### src/rtl/alu_txn_sequencer.sv
// ============================================================================
// Module   : alu_txn_sequencer
// Purpose  : Assembles ALU operations from a byte stream, holds the operands
//            on registered outputs, and returns the captured result.
// Revision : 1.0 - initial release
// ============================================================================
`default_nettype none

module alu_txn_sequencer #(
    parameter int EXEC_CYCLES = 1
) (
    input  logic       clk,
    input  logic       rst,
    input  logic [7:0] in_data,
    input  logic       in_valid,
    output logic       in_ready,
    output logic [7:0] alu_a,
    output logic [7:0] alu_b,
    output logic [2:0] alu_sel,
    input  logic [7:0] alu_result,
    input  logic       alu_zero,
    input  logic       alu_carry,
    output logic [7:0] res_data,
    output logic       res_zero,
    output logic       res_carry,
    output logic       res_valid,
    input  logic       res_ready,
    output logic       busy,
    output logic [7:0] txn_count
);

    localparam logic [2:0] S_GET_HDR = 3'd0;
    localparam logic [2:0] S_GET_A   = 3'd1;
    localparam logic [2:0] S_GET_B   = 3'd2;
    localparam logic [2:0] S_EXEC    = 3'd3;
    localparam logic [2:0] S_RESULT  = 3'd4;

    localparam logic [3:0] C_CNT_LAST = 4'(EXEC_CYCLES - 1);

    logic [2:0] r_state;
    logic [2:0] w_next_state;
    logic [3:0] r_cnt;
    logic [7:0] r_alu_a;
    logic [7:0] r_alu_b;
    logic [2:0] r_alu_sel;
    logic [7:0] r_res_data;
    logic       r_res_zero;
    logic       r_res_carry;
    logic       r_res_valid;
    logic [7:0] r_txn_count;

    logic       w_accept;
    logic       w_in_xfer;
    logic       w_res_xfer;
    logic       w_exec_done;
    logic       w_busy;
    logic       w_unused_hdr_bits;

    // Low header nibble carries no meaning.
    assign w_unused_hdr_bits = ^in_data[3:0];

    assign w_in_xfer  = in_valid & in_ready;
    assign w_res_xfer = r_res_valid & res_ready;

    // State register
    always_ff @(posedge clk or posedge rst) begin
        if (rst) begin
            r_state <= S_GET_HDR;
        end else begin
            r_state <= w_next_state;
        end
    end

    // Next-state logic
    always_comb begin
        w_next_state = r_state;
        case (r_state)
            S_GET_HDR: if (w_in_xfer)   w_next_state = in_data[4] ? S_GET_B : S_GET_A;
            S_GET_A:   if (w_in_xfer)   w_next_state = S_GET_B;
            S_GET_B:   if (w_in_xfer)   w_next_state = S_EXEC;
            S_EXEC:    if (w_exec_done) w_next_state = S_RESULT;
            S_RESULT:  if (w_res_xfer)  w_next_state = S_GET_HDR;
            default:                    w_next_state = S_GET_HDR;
        endcase
    end

    // State-decoded outputs
    always_comb begin
        w_accept    = 1'b0;
        w_busy      = 1'b1;
        w_exec_done = 1'b0;
        case (r_state)
            S_GET_HDR: begin
                w_accept = 1'b1;
                w_busy   = 1'b0;
            end
            S_GET_A:  w_accept = 1'b1;
            S_GET_B:  w_accept = 1'b1;
            S_EXEC:   w_exec_done = (r_cnt == C_CNT_LAST);
            default: begin
                w_accept    = 1'b0;
                w_exec_done = 1'b0;
            end
        endcase
    end

    // Held low while reset is applied so the stream never sees a ready during reset.
    assign in_ready = w_accept & ~rst;
    assign busy     = w_busy;

    always_ff @(posedge clk or posedge rst) begin
        if (rst) begin
            r_cnt       <= 4'd0;
            r_alu_a     <= 8'd0;
            r_alu_b     <= 8'd0;
            r_alu_sel   <= 3'd0;
            r_res_data  <= 8'd0;
            r_res_zero  <= 1'b0;
            r_res_carry <= 1'b0;
            r_res_valid <= 1'b0;
            r_txn_count <= 8'd0;
        end else begin
            case (r_state)
                S_GET_HDR: begin
                    if (w_in_xfer) begin
                        r_alu_sel <= in_data[7:5];
                        if (in_data[4]) begin
                            r_alu_a <= r_res_data;
                        end
                    end
                end
                S_GET_A: begin
                    if (w_in_xfer) begin
                        r_alu_a <= in_data;
                    end
                end
                S_GET_B: begin
                    if (w_in_xfer) begin
                        r_alu_b <= in_data;
                        r_cnt   <= 4'd0;
                    end
                end
                S_EXEC: begin
                    r_cnt <= r_cnt + 4'd1;
                    if (w_exec_done) begin
                        r_res_data  <= alu_result;
                        r_res_zero  <= alu_zero;
                        r_res_carry <= alu_carry;
                        r_res_valid <= 1'b1;
                    end
                end
                S_RESULT: begin
                    // Result registers persist past the handshake as the chain source.
                    if (w_res_xfer) begin
                        r_res_valid <= 1'b0;
                        r_txn_count <= r_txn_count + 8'd1;
                    end
                end
                default: begin
                    r_res_valid <= 1'b0;
                end
            endcase
        end
    end

    assign alu_a     = r_alu_a;
    assign alu_b     = r_alu_b;
    assign alu_sel   = r_alu_sel;
    assign res_data  = r_res_data;
    assign res_zero  = r_res_zero;
    assign res_carry = r_res_carry;
    assign res_valid = r_res_valid;
    assign txn_count = r_txn_count;

endmodule

`default_nettype wire
### config.mk
export PLATFORM = asap7
export DESIGN_NAME = alu_txn_sequencer
export DESIGN_NICKNAME = d
export VERILOG_FILES = /design/src/rtl/alu_txn_sequencer.sv
export SDC_FILE = /design/constraint.sdc
export NUM_CORES = 1
export LEC_CHECK = 0
export ABC_CLOCK_PERIOD_IN_PS = 1240
export BUFFER_PORTS_ARGS = -buffer_cell BUFx2_ASAP7_75t_R
export CAP_MARGIN = 40
export CELL_PAD_IN_SITES_DETAIL_PLACEMENT = 2
export CELL_PAD_IN_SITES_GLOBAL_PLACEMENT = 2
export CORE_AREA = 2 2 10.2 13.6
export CORNER = WC
export DETAILED_ROUTE_END_ITERATION = 10
export DIE_AREA = 0 0 12.2 15.6
export PLACE_DENSITY_LB_ADDON = 0.1
export SLEW_MARGIN = 10
export SYNTH_ARGS = -nofsm -noshare
export SYNTH_HDL_FRONTEND = slang
export SYNTH_SLANG_ARGS = --single-unit
### constraint.sdc
# times in ps, capacitances in fF
create_clock -name clk -period 1240 [get_ports clk]
set_input_delay 248 -clock clk [delete_from_list [all_inputs] [get_ports clk]]
set_output_delay 248 -clock clk [all_outputs]
set_load 1 [all_outputs]
### asap7_excerpts/config.mk
# Some lines of asap7/config.mk
# The design's config.mk overrides what is set with ?=.
export DONT_USE_CELLS          = *x1p*_ASAP7* *xp*_ASAP7*
export DONT_USE_CELLS          += SDF* ICG*
export PLACE_DENSITY ?= 0.60
export MIN_ROUTING_LAYER       ?= M2
export MIN_CLK_ROUTING_LAYER   ?= M4
export MAX_ROUTING_LAYER       ?= M7
### asap7_excerpts/tech.lef
# Some lines of asap7/lef/asap7_tech_1x_201209.lef
LAYER M1
  TYPE ROUTING ;
  DIRECTION VERTICAL ;
  PITCH 0.036 ;
  WIDTH 0.018 ;
END M1
LAYER M2
  TYPE ROUTING ;
  DIRECTION HORIZONTAL ;
  WIDTH 0.018 ;
  PITCH 0.045 0.036 ;
END M2
LAYER M3
  TYPE ROUTING ;
  DIRECTION VERTICAL ;
  PITCH 0.036 ;
  WIDTH 0.018 ;
END M3
LAYER M4
  TYPE ROUTING ;
  DIRECTION HORIZONTAL ;
  PITCH 0.048 ;
  WIDTH 0.024 ;
END M4
LAYER M5
  TYPE ROUTING ;
  DIRECTION VERTICAL ;
  PITCH 0.048 ;
  WIDTH 0.024 ;
END M5
LAYER M6
  TYPE ROUTING ;
  DIRECTION HORIZONTAL ;
  PITCH 0.064 ;
  WIDTH 0.032 ;
END M6
LAYER M7
  TYPE ROUTING ;
  DIRECTION VERTICAL ;
  PITCH 0.064 ;
  WIDTH 0.032 ;
  TYPE ROUTING ;
  DIRECTION VERTICAL ;
END M7
# Some lines of asap7/lef/asap7sc7p5t_28_R_1x_220121a.lef
SITE asap7sc7p5t
  CLASS CORE ;
  SIZE 0.054 BY 0.270 ;
END asap7sc7p5t
### asap7_excerpts/setRC.tcl
# Some lines of asap7/setRC.tcl
# Resistance in kohm and capacitance in fF, per um of wire. Final timing uses extracted values instead.
set_layer_rc -layer M2 -resistance 4.62311E-02 -capacitance 1.84542E-01
set_layer_rc -layer M3 -resistance 3.63251E-02 -capacitance 1.53955E-01
set_layer_rc -layer M4 -resistance 2.03083E-02 -capacitance 1.89434E-01
set_layer_rc -layer M5 -resistance 1.93005E-02 -capacitance 1.71593E-01
set_layer_rc -layer M6 -resistance 1.18619E-02 -capacitance 1.76146E-01
set_layer_rc -layer M7 -resistance 1.25311E-02 -capacitance 1.47030E-01
set_wire_rc -signal -resistance 3.23151E-02 -capacitance 1.73323E-01
set_wire_rc -clock -resistance 5.13971E-02 -capacitance 1.44549E-01
### asap7_excerpts/cells.lib
/* Excerpt of the cell library that the flow read, with its values unchanged. It holds, for a
   selection of cell families, the type with the most total area after synthesis of run 1. Some
   cells of the worst setup path after synthesis of run 1 are included. Delay tables are given for
   some arcs of that path, cut to the rows and columns near its slews and loads. Where several
   tables fit an arc's edges, the slowest sets its delay; tables that set no delay on this path are
   left out. All files have the units and conditions of the first. Everything else is left out. */
/* asap7/lib/NLDM/asap7sc7p5t_INVBUF_RVT_SS_nldm_220122.lib.gz */
library (asap7sc7p5t_INVBUF_RVT_SS_nldm_211120) {
  delay_model : table_lookup;
  capacitive_load_unit (1,ff);
  leakage_power_unit : "1pW";
  time_unit : "1ps";
  voltage_unit : "1V";
  nom_temperature : 100;
  nom_voltage : 0.63;
  operating_conditions (PVT_0P63V_100C) {
    process : 1;
    temperature : 100;
    voltage : 0.63;
  }
  lu_table_template (delay_template_7x7_x1) {
    variable_1 : input_net_transition;
    variable_2 : total_output_net_capacitance;
  }
  cell (BUFx2_ASAP7_75t_R) {
    area : 0.0729;
    pin (Y) {
      direction : output;
      function : "A";
      timing () {
        related_pin : "A";
        timing_sense : positive_unate;
        timing_type : combinational;
        cell_fall (delay_template_7x7_x1) {
          index_1 ("20, 40");
          index_2 ("1.44, 2.88, 5.76");
          values ( \
            "32.9584, 37.607, 45.5072", \
            "39.9892, 44.6455, 52.5143" \
          );
        }
      }
    }
    pin (A) {
      direction : input;
      capacitance : 0.5065;
    }
  }
  cell (INVx1_ASAP7_75t_R) {
    area : 0.04374;
    leakage_power () {
      value : 707.158;
    }
    pin (Y) {
      direction : output;
      function : "!A";
      timing () {
        related_pin : "A";
        timing_sense : negative_unate;
        timing_type : combinational;
        cell_fall (delay_template_7x7_x1) {
          index_1 ("5, 10");
          index_2 ("23.04, 46.08");
          values ( \
            "116.053, 227.272", \
            "117.783, 229.035" \
          );
        }
      }
    }
    pin (A) {
      direction : input;
      capacitance : 0.578766;
    }
  }
}
/* asap7/lib/NLDM/asap7sc7p5t_OA_RVT_SS_nldm_211120.lib.gz */
library (asap7sc7p5t_OA_RVT_SS_nldm_211120) {
  lu_table_template (delay_template_7x7_x1) {
    variable_1 : input_net_transition;
    variable_2 : total_output_net_capacitance;
  }
  cell (OA211x2_ASAP7_75t_R) {
    area : 0.11664;
    pin (Y) {
      direction : output;
      function : "(A1 * B * C) + (A2 * B * C)";
      timing () {
        related_pin : "C";
        timing_sense : positive_unate;
        timing_type : combinational;
        when : "(A1 * A2 * B)";
        cell_fall (delay_template_7x7_x1) {
          index_1 ("160, 320");
          index_2 ("1.44, 2.88");
          values ( \
            "109.168, 115.834", \
            "146.833, 154.321" \
          );
        }
      }
    }
    pin (A1) {
      direction : input;
      capacitance : 0.452518;
    }
    pin (A2) {
      direction : input;
      capacitance : 0.481403;
    }
    pin (B) {
      direction : input;
      capacitance : 0.364942;
    }
    pin (C) {
      direction : input;
      capacitance : 0.375156;
    }
  }
  cell (OA21x2_ASAP7_75t_R) {
    area : 0.10206;
    leakage_power () {
      value : 2495.68;
    }
    pin (Y) {
      direction : output;
      function : "(A1 * B) + (A2 * B)";
    }
    pin (A1) {
      direction : input;
      capacitance : 0.513005;
    }
    pin (A2) {
      direction : input;
      capacitance : 0.542924;
    }
    pin (B) {
      direction : input;
      capacitance : 0.531608;
    }
  }
}
/* asap7/lib/NLDM/asap7sc7p5t_SEQ_RVT_SS_nldm_220123.lib */
library (asap7sc7p5t_SEQ_RVT_SS_nldm_220123) {
  cell (DFFASRHQNx1_ASAP7_75t_R) {
    area : 0.37908;
    leakage_power () {
      value : 4004.39;
    }
    pin (QN) {
      direction : output;
      function : "IQN";
    }
    pin (CLK) {
      direction : input;
      capacitance : 0.433982;
    }
    pin (D) {
      direction : input;
      capacitance : 0.527811;
    }
    pin (RESETN) {
      direction : input;
      capacitance : 0.704025;
    }
    pin (SETN) {
      direction : input;
      capacitance : 1.02641;
    }
    ff (IQN,IQNN) {
      clear : "!SETN";
      clocked_on : "CLK";
      next_state : "!D";
      preset : "!RESETN";
    }
  }
}
; ---- Cells and area after synthesis of run 1, for the excerpt's cell types
[synth_cells_by_type]
columns = cell, n, area_um2
row1 = DFFASRHQNx1, 45, 17.059
row2 = OA21x2, 32, 3.266
row3 = INVx1, 49, 2.143
row4 = BUFx2, 11, 0.802
row5 = OA211x2, 3, 0.350
row6 = other types (25), 104, 10.498
row7 = total, 244, 34.117

; ---- Slew, load and delay along the worst setup path after synthesis of run 1
; OpenSTA, ideal clock, no wires.
[synth_path_start]
kind = in2out
port_arrival_ps = 248.0
[synth_path_arcs]
columns = cell, arc, edges, in_slew_ps, fanout, output_load_fF, cell_delay_ps, t_out_ps
row1 = INVx1, A->Y, rise->fall, 0.0, 48, 32.90, 161.9, 409.9
row2 = OA211x2, C->Y, fall->fall, 325.9, 1, 0.51, 143.3, 553.3
row3 = BUFx2, A->Y, fall->fall, 31.7, 1, 1.00, 35.7, 588.9
[synth_capture]
arrival_time_ps = 588.9
required_time_ps = 992.0
setup_slack_ps = 403.1

==> impl_metrics.json, run 1 <==
{
  "cts_buffers": 5,
  "hp-start": "r_cnt[2]$_DFFE_PP0P_",
  "reg2reg_from": "r_state[0]$_DFFE_PP0P_",
  "drt-initial-drc-count": 60,
  "m4_length_um": 55,
  "n_antenna_cell": 0,
  "endpoint_kind": "output port",
  "r2r_end": "r_cnt[0]$_DFFE_PP0P_",
  "die_y_um": 15.6,
  "crit_chain": "BUFx2 -> INVx2 -> OA211x2 -> BUFx2",
  "worstSkewPairLatency_ps": 81,
  "grt_pass1_wl_um": 1330,
  "drv_slew": 0,
  "synth.area.top_cells": "DFFASRHQNx1 (50%), OA21x2 (9.6%), INVx1 (6.3%)",
  "wl_m3_um": 437,
  "grt_pass1_vias": 2450,
  "nets": 365,
  "gp_congestion": 0.534,
  "reg2reg_depth": 4,
  "critical_path_required_ps": 992,
  "hold_depth": 1,
  "power_density_mw_per_mm2": 4040,
  "nFillCells": 628,
  "stdcell_area_sq_um": 42.5,
  "viasPerCell": 5.72,
  "max_cap_violations": 0,
  "cp_common_cell": "BUFx2",
  "ff2ff_setup_slack_ps": 718,
  "h-tree-depth": 2,
  "yosysTopAreaCell": "DFFASRHQNx1",
  "multi_input_area_sq_um": 13.5,
  "worstPathArrival_ps": 455,
  "outcome": "finished, final reports clean",
  "path_max_fanout": 24,
  "totalWireLength_um": 850,
  "cts_root_buf": "BUFx4",
  "synth_top_area_share": 0.500,
  "cts_tree": "done",
  "drive_above_1_share": 0.369,
  "dp_hpwl_um": 684,
  "syn2layout_area_growth_pct": 24.6,
  "power.total_uw": 172,
  "ff_latch_area_sq_um": 17.1,
  "yosysSeqAreaShare": 0.500,
  "io_pins": 62,
  "vdd_drop_max_mv": 0.964,
  "rows": 42,
  "max_slew.worst_pin.slew_ps": 266,
  "postCtsSetupRepairBufs": 0,
  "rsz0062_at_grt": "no",
  "synth.most_common_cell": "INVx1",
  "cts_resized": 0,
  "cts_hold_repair.buffers": 0,
  "path_clk_slew_ps": 36,
  "ys_types": 30,
  "grt_overflow": 0,
  "postRouteAntennaNets": 0,
  "ys_ff_latch": 45,
  "clkSinkCount": 45,
  "finalHoldViolations": 0,
  "slew-limit-headroom": 0.168,
  "drc": 0,
  "slowest_stage": "OA211x2",
  "syn_area_sq_um": 34.1,
  "leakagePower_uw": 0.360,
  "vias": 2450,
  "ys_warn_count": 1,
  "core_area_sq_um": 91.9,
  "dpl.cell_count": 420,
  "route.layer.m2.wl_um": 301,
  "place_area_sq_um": 41.8,
  "drt-pass1-iter-count": 2,
  "die-area_sq_um": 190,
  "routedWlPerCell_um": 1.99,
  "portBuffers": 61,
  "synth_common_cells": "INVx1 (49), DFFASRHQNx1 (45), OA21x2 (32)",
  "hold_class": "register to register",
  "setup_viol": 0,
  "fmax_ghz": 1.42,
  "yosys_most_used_dff": "DFFASRHQNx1",
  "utilization": 0.463,
  "finalNonFillerCells": 428,
  "slowest_delay_ps": 90,
  "finalCriticalPeriod_ps": 703,
  "clock_path_buffers": 2,
  "grt_usage": 0.0550,
  "cp-start-kind": "input pin",
  "synthArstFlopShare": 1.00,
  "grt_max_degree": 26,
  "die_x_um": 12.2,
  "whs_endpoint": "r_cnt[2]$_DFFE_PP0P_",
  "syn_area_per_cell_sq_um": 0.140,
  "start_util": 0.371,
  "critPathKind": "input pin to output port",
  "syn_inst": 244,
  "setup_tns_ps": 0,
  "period_share": 0.567,
  "finClkSkew_ps": 4.91
}
## cells by family after synthesis
group | count (synthesis) | share of synthesized area
other | 1 | 0.00128
AOI/OAI and AO/OA | 63 | 0.186
DFF | 45 | 0.500
buffers and inverters | 64 | 0.102
and+or+nand+nor | 65 | 0.181
xor gates and xnor gates | 6 | 0.0295
## layout make-up
class | instances | area share
Tie cell | 45 | 0.0463
Clock buffer | 8 | 0.0172
Multi-Input combinational cell | 134 | 0.319
Sequential cell | 45 | 0.401
Inverter | 49 | 0.0508
Timing Repair Buffer | 63 | 0.108
Tap cell | 84 | 0.0576
## flip-flops by register name (all words and copies together), names as in the netlist
name       count
res_carry      1
alu_a          8
alu_sel        3
txn_count      8
res_data       8
r_cnt          4
res_valid      1
res_zero       1
r_state        3
alu_b          8
## how the worst max path moves through the flow
stage,from,endpoint,slack [ps],cells after the start
6_report,rst,in_ready,537,4
5_1_grt,rst,in_ready,523,4
4_1_cts,rst,in_ready,535,4
3_5_place_dp,rst,in_ready,536,4
3_3_place_gp,rst,in_ready,537,4
2_1_floorplan,rst,in_ready,403,3
## placed cells by master, fill, tap and decap left out, drive strengths merged
master,n
AO32,1
AOI21,3
OR4,5
OAI22,1
OAI21,2
OR2,12
NAND3,1
AO21,20
OA211,3
TIEHI,45
DFFASRHQN,45
AO221,1
OR3,4
BUF,71
NOR2,4
AND3,6
NAND2,17
OR5,4
OA21,32
XNOR2,5
XOR2,1
AND2,2
INV,49
AND4,10
## critical path: cells and delay by family
family                 cells  cell delay [ps]
AOI/OAI and AO/OA          1               90
buffers and inverters      3              113
## metrics by stage
stage	setup slack, ps	hold WS, ps
after global placement	537	93.7
after detailed placement	536	94.5
after floorplan	403	87.9
after CTS	535	94.0
after global routing	523	97.4
final	537	93.7
## per-layer routing
layer / global-route usage / part of all wire / vias up
M4: 0.0216 / 0.065 / 49
M3: 0.119 / 0.51 / 109
M6: 0 / 0 / 0
M5: 0.0250 / 0.065 / 0
M2: 0.102 / 0.35 / 1354
M1: - / - / 938
M7: 0 / 0 / -
## report_power, final
part / total [uW] / switching [uW] / internal (uW)
clock network: 17.5 / 9.94 / 7.54
logic: 88.5 / 41.4 / 46.8
registers: 65.8 / 11.1 / 54.6
total: 172 / 62.5 / 109
(Power assumes the default switching activity.)
==> run 2, diff against run 1 <==
ABC_CLOCK_PERIOD_IN_PS = 670   (was 1240)
CORE_AREA = 2 2 10.5 14   (was 2 2 10.2 13.6)
DIE_AREA = 0 0 12.5 16   (was 0 0 12.2 15.6)
clock period = 670 ps   (was 1240 ps; I/O delays follow)
==> run 2 against run 1 <==
Via count down 2.2%. Clock-buffer cell count is the same. Sequential power rose by 84%. Critical path depth stayed put. Highest routed layer unchanged.
==> impl_metrics.json, run 2 (synthesis results as in run 1) <==
{
  "outcome": "finished, final reports clean",
  "cts_buffers": 5,
  "worstSkewPairLatency_ps": 82,
  "clock_path_buffers": 2,
  "routedWlPerCell_um": 1.90,
  "path_clk_slew_ps": 39,
  "rsz0062_at_grt": "no",
  "start_util": 0.349,
  "gp_congestion": 0.527,
  "drc": 0,
  "die_x_um": 12.5,
  "seqPwrFrac": 0.374,
  "endpoint_kind": "register",
  "period_share": 0.755,
  "die_y_um": 16,
  "n_antenna_cell": 0,
  "dp_hpwl_um": 668,
  "wl_m3_um": 423,
  "cp-start-kind": "register",
  "worstPathArrival_ps": 560,
  "pwr-share-comb": 0.500,
  "io_pins": 62,
  "max_slew.worst_pin.slew_ps": 247,
  "power_frac_clock": 0.126,
  "totalWireLength_um": 817,
  "grt_usage": 0.0512,
  "drt-pass1-iter-count": 2,
  "route.layer.m2.wl_um": 287,
  "postRouteAntennaNets": 0,
  "die-area_sq_um": 200,
  "holdWs_ps": 83.5,
  "nets": 365,
  "internal_power_uw": 209,
  "vias": 2396,
  "syn2layout_area_growth_pct": 25.5,
  "leakagePower_uw": 0.367,
  "p_sw_uw": 115,
  "final_cell_mix": "BUFx2 (64), INVx1 (48), DFFASRHQNx1 (45), TIEHIx1 (45), OA21x2 (32)",
  "setup_viol": 0,
  "cts_tree": "done",
  "critPathKind": "register to register",
  "cts_resized": 0,
  "drt-initial-drc-count": 68,
  "core_area_sq_um": 97.8,
  "finClkSkew_ps": 5.61,
  "swShare": 0.355,
  "grt_max_degree": 26,
  "final_common_cell": "BUFx2",
  "vdd_drop_max_mv": 2.21,
  "setup_tns_ps": 0,
  "nFillCells": 660,
  "viasPerCell": 5.57,
  "grt_overflow": 0,
  "m4_length_um": 55,
  "finalCriticalPeriod_ps": 506,
  "ff2ff_setup_slack_ps": 164,
  "max_cap_violations": 0,
  "critical_path_required_ps": 724,
  "cts_root_buf": "BUFx4",
  "path_max_fanout": 20,
  "hold_class": "input pin to register",
  "finalHoldViolations": 0,
  "power_density_mw_per_mm2": 7580,
  "grt_pass1_vias": 2504,
  "drv_slew": 0,
  "postCtsSetupRepairBufs": 0,
  "grt_pass1_wl_um": 1300,
  "h-tree-depth": 2,
  "fmax_ghz": 1.98,
  "cts_hold_repair.buffers": 0,
  "slew-limit-headroom": 0.229,
  "power.total_uw": 325,
  "clkSinkCount": 45,
  "portBuffers": 61,
  "drive_above_1_share": 0.369,
  "rows": 43
}
## run 2: cell types whose count changed in the layout (fill, tap and decap cells not counted)
cell,previous run,this run
BUFx10,0,2
BUFx2,66,64
## run 2: metal layers
| metal | track usage | vias up | share of wire |
|---|---|---|---|
| M1 | - | 938 | - |
| M2 | 0.0944 | 1315 | 0.35 |
| M3 | 0.111 | 96 | 0.52 |
| M4 | 0.0191 | 47 | 0.067 |
| M5 | 0.0224 | 0 | 0.061 |
| M6 | 0 | 0 | 0 |
| M7 | 0 | - | 0 |
## run 2: final timing paths
kind | from | end | depth (start not counted)
worst min register to register | r_cnt[2]$_DFFE_PP0P_ | r_cnt[2]$_DFFE_PP0P_ | 1
max in group asynchronous | rst | alu_b[4]$_DFFE_PP0P_ | 3
min in group asynchronous | rst | r_state[0]$_DFFE_PP0P_ | 2
worst min-delay path | in_data[0] | alu_b[0]$_DFFE_PP0P_ | 2
worst max-delay path | r_state[0]$_DFFE_PP0P_ | r_cnt[0]$_DFFE_PP0P_ | 4
worst max register to register | r_state[0]$_DFFE_PP0P_ | r_cnt[0]$_DFFE_PP0P_ | 4
## run 2: power by group through the flow
stage / clock network, uW / logic [uW] / registers [uW]
floorplan: 0 / 136 / 117
global placement: 0 / 164 / 123
detailed placement: 0 / 166 / 123
CTS: 42.1 / 166 / 122
global route: 44.0 / 174 / 124
finish: 41.0 / 162 / 121
## run 2: through the flow
stage          utilization  instance area, sq um  cells  setup WS, ps
3_5_place_dp         0.428                  41.8    422           172
2_1_floorplan            -                  36.0    288          61.1
3_3_place_gp         0.428                  41.8    422           177
4_1_cts              0.438                  42.8    430           161
5_1_grt              0.438                  42.8    430           146
6_report             0.438                  42.8    430           164
## run 2: worst max-delay path, stage by stage, from the launching register on
cell and delay [ps]:
DFFASRHQNx1 145, INVx1 86, OR5x1 151, AND3x1 62, OR2x2 28
## run 2: layout make-up
type,count,area (sq um),area share
multi-input combinational,134,13.5,0.316
timing repair buffer,63,4.59,0.107
tie,45,1.97,0.0460
sequential,45,17.1,0.398
tap,86,2.51,0.0586
clock buffer,8,0.991,0.0232
inverter,49,2.16,0.0504
==> run 3, diff against run 2 <==
ABC_AREA = 1   (was unset)
ABC_CLOCK_PERIOD_IN_PS = 450   (was 670)
CORE_AREA = 2 2 11 14.8   (was 2 2 10.5 14)
DIE_AREA = 0 0 13 16.8   (was 0 0 12.5 16)
clock period = 450 ps   (was 670 ps; I/O delays follow)
==> run 3 against run 2 <==
Worst setup slack got worse by 130 ps. Die area increased by 9.2%. Register-to-register slack got worse by 130 ps. Non-clock buffer count increased by 5. First-iteration DRC count decreased by 35%. Critical path type is now register to output port.
==> impl_metrics.json, run 3 <==
{
  "clkSinkCount": 45,
  "reg2reg_depth": 7,
  "grt_max_degree": 46,
  "finalHoldViolations": 0,
  "yosys_most_used_dff": "DFFASRHQNx1",
  "stdcell_area_sq_um": 46.0,
  "totalWireLength_um": 823,
  "viasPerCell": 5.28,
  "hp-start": "in_data[3]",
  "finalCriticalPeriod_ps": 416,
  "max_cap_violations": 0,
  "final_cell_mix": "BUFx2 (67), INVx1 (49), DFFASRHQNx1 (45), TIEHIx1 (45), OAI21x1 (28)",
  "period_share": 0.925,
  "synth_top_area_share": 0.467,
  "core_area_sq_um": 111,
  "hold_depth": 3,
  "syn_area_per_cell_sq_um": 0.143,
  "slowest_delay_ps": 131,
  "synth.most_common_cell": "INVx1",
  "io_pins": 62,
  "yosysTopAreaCell": "DFFASRHQNx1",
  "pwr-share-comb": 0.503,
  "path_max_fanout": 7,
  "outcome": "finished, final reports clean",
  "reg2reg_from": "r_state[1]$_DFFE_PP0P_",
  "seqPwrFrac": 0.378,
  "drv_slew": 0,
  "nets": 389,
  "cts_hold_repair.buffers": 0,
  "cts_root_buf": "BUFx4",
  "critPathKind": "register to output port",
  "leakagePower_uw": 0.401,
  "drt-pass1-iter-count": 2,
  "syn2layout_area_growth_pct": 26.1,
  "synth.area.top_cells": "DFFASRHQNx1 (47%), OAI21x1 (8.9%), AOI21x1 (6.7%)",
  "slowest_stage": "DFFASRHQNx1",
  "route.layer.m2.wl_um": 295,
  "finClkSkew_ps": 4.51,
  "syn_inst": 256,
  "power_frac_clock": 0.119,
  "start_util": 0.330,
  "syn_area_sq_um": 36.5,
  "die_y_um": 16.8,
  "ys_ff_latch": 45,
  "power_density_mw_per_mm2": 9970,
  "die_x_um": 13,
  "routedWlPerCell_um": 1.79,
  "drive_above_1_share": 0.272,
  "drc": 0,
  "ff2ff_setup_slack_ps": 36,
  "portBuffers": 61,
  "h-tree-depth": 2,
  "swShare": 0.419,
  "ys_warn_count": 1,
  "path_clk_slew_ps": 39,
  "nFillCells": 721,
  "final_common_cell": "BUFx2",
  "slew-limit-headroom": 0.334,
  "ys_types": 26,
  "rows": 46,
  "r2r_end": "alu_a[3]$_DFFE_PP0P_",
  "die-area_sq_um": 218,
  "m4_length_um": 68,
  "hold_class": "input pin to register",
  "critical_path_required_ps": 360,
  "multi_input_area_sq_um": 16.1,
  "grt_pass1_wl_um": 1330,
  "ff_latch_area_sq_um": 17.1,
  "vias": 2431,
  "rsz0062_at_grt": "no",
  "p_sw_uw": 192,
  "crit_chain": "OAI21x1 -> NOR2x2 -> BUFx2",
  "grt_pass1_vias": 2536,
  "n_antenna_cell": 0,
  "fmax_ghz": 2.40,
  "gp_congestion": 0.530,
  "whs_endpoint": "alu_a[3]$_DFFE_PP0P_",
  "internal_power_uw": 266,
  "worstPathArrival_ps": 326,
  "clock_path_buffers": 2,
  "grt_usage": 0.0482,
  "worstSkewPairLatency_ps": 83,
  "endpoint_kind": "output port",
  "setup_viol": 0,
  "cts_buffers": 5,
  "place_area_sq_um": 45.1,
  "wl_m3_um": 422,
  "cts_tree": "done",
  "max_slew.worst_pin.slew_ps": 213,
  "synth_common_cells": "INVx1 (50), DFFASRHQNx1 (45), NAND2x1 (28), OAI21x1 (28), AOI21x1 (21)",
  "postRouteAntennaNets": 0,
  "grt_overflow": 0,
  "synthArstFlopShare": 1.00,
  "yosysSeqAreaShare": 0.467,
  "cp-start-kind": "register",
  "dp_hpwl_um": 675,
  "vdd_drop_max_mv": 2.19,
  "setup_tns_ps": 0,
  "drt-initial-drc-count": 44
}
run 3: layout make-up:
class                   count  area share
multi-input cells         149       0.351
repair buffers             68       0.108
well taps                  92      0.0583
flip-flops and latches     45       0.370
clock inverters             1     0.00158
inverters                  53      0.0516
clock buffers               7      0.0165
tie cells                  45      0.0427
run 3: logic make-up (layout without fill, tap and decap cells):
group | after synthesis | count (layout) | synth area share
buffers and inverters | 61 | 129 | 0.0914
AOI/OAI and AO/OA | 69 | 69 | 0.212
other | 1 | 45 | 0.00120
DFF | 45 | 45 | 0.467
and+or+nand+nor | 74 | 74 | 0.202
xor gates and xnor gates | 6 | 6 | 0.0263
run 3: metrics by stage:
step	setup WS (ps)	hold WS (ps)	std cells	total power [uW]	util
floorplan	51.3	78.8	300	350	-
global placement	29.9	82.1	451	408	0.407
detailed placement	22.4	82.9	451	412	0.407
CTS	1.85	34.1	459	466	0.415
global route	15.3	33.8	460	485	0.416
finish	33.8	36.5	460	459	0.416
run 3: what timing repair did:
action | CTS | global route
setup buffers | 0 | 1
resized for setup | 0 | 1
endpoints found under the setup margin | 0 | 10
run 3: layer usage:
metal	GRT usage	part of all wire
M7	0	0
M6	0	0
M5	0.0176	0.045
M2	0.0916	0.36
M3	0.102	0.51
M4	0.0227	0.083
run 3: how the worst max path moves through the flow:
stage / startpoint / endpoint / cells after the start
global route: r_state[2]$_DFFE_PP0P_ / busy / 4
global placement: r_state[1]$_DFFE_PP0P_ / res_data[0]$_DFFE_PP0P_ / 6
floorplan: r_state[1]$_DFFE_PP0P_ / alu_b[6]$_DFFE_PP0P_ / 7
CTS: r_state[2]$_DFFE_PP0P_ / busy / 4
detailed placement: r_state[1]$_DFFE_PP0P_ / res_data[3]$_DFFE_PP0P_ / 6
finish: r_state[0]$_DFFE_PP0P_ / in_ready / 3
run 3: critical path, delay by kind of cell (launching register included):
family | cells | cell delay (ps)
flip-flops | 1 | 131
AO/OA/AOI/OAI | 1 | 46
buffers and inverters | 1 | 36
AND/OR/NAND/NOR | 1 | 30
run 3: power groups by stage:
stage | sequential (uW) | combinational, uW | clock (uW)
final | 174 | 231 | 54.5
after global routing | 177 | 249 | 59.0
after CTS | 175 | 235 | 56.0
after detailed placement | 178 | 234 | 0
after global placement | 177 | 231 | 0
after floorplan | 172 | 178 | 0
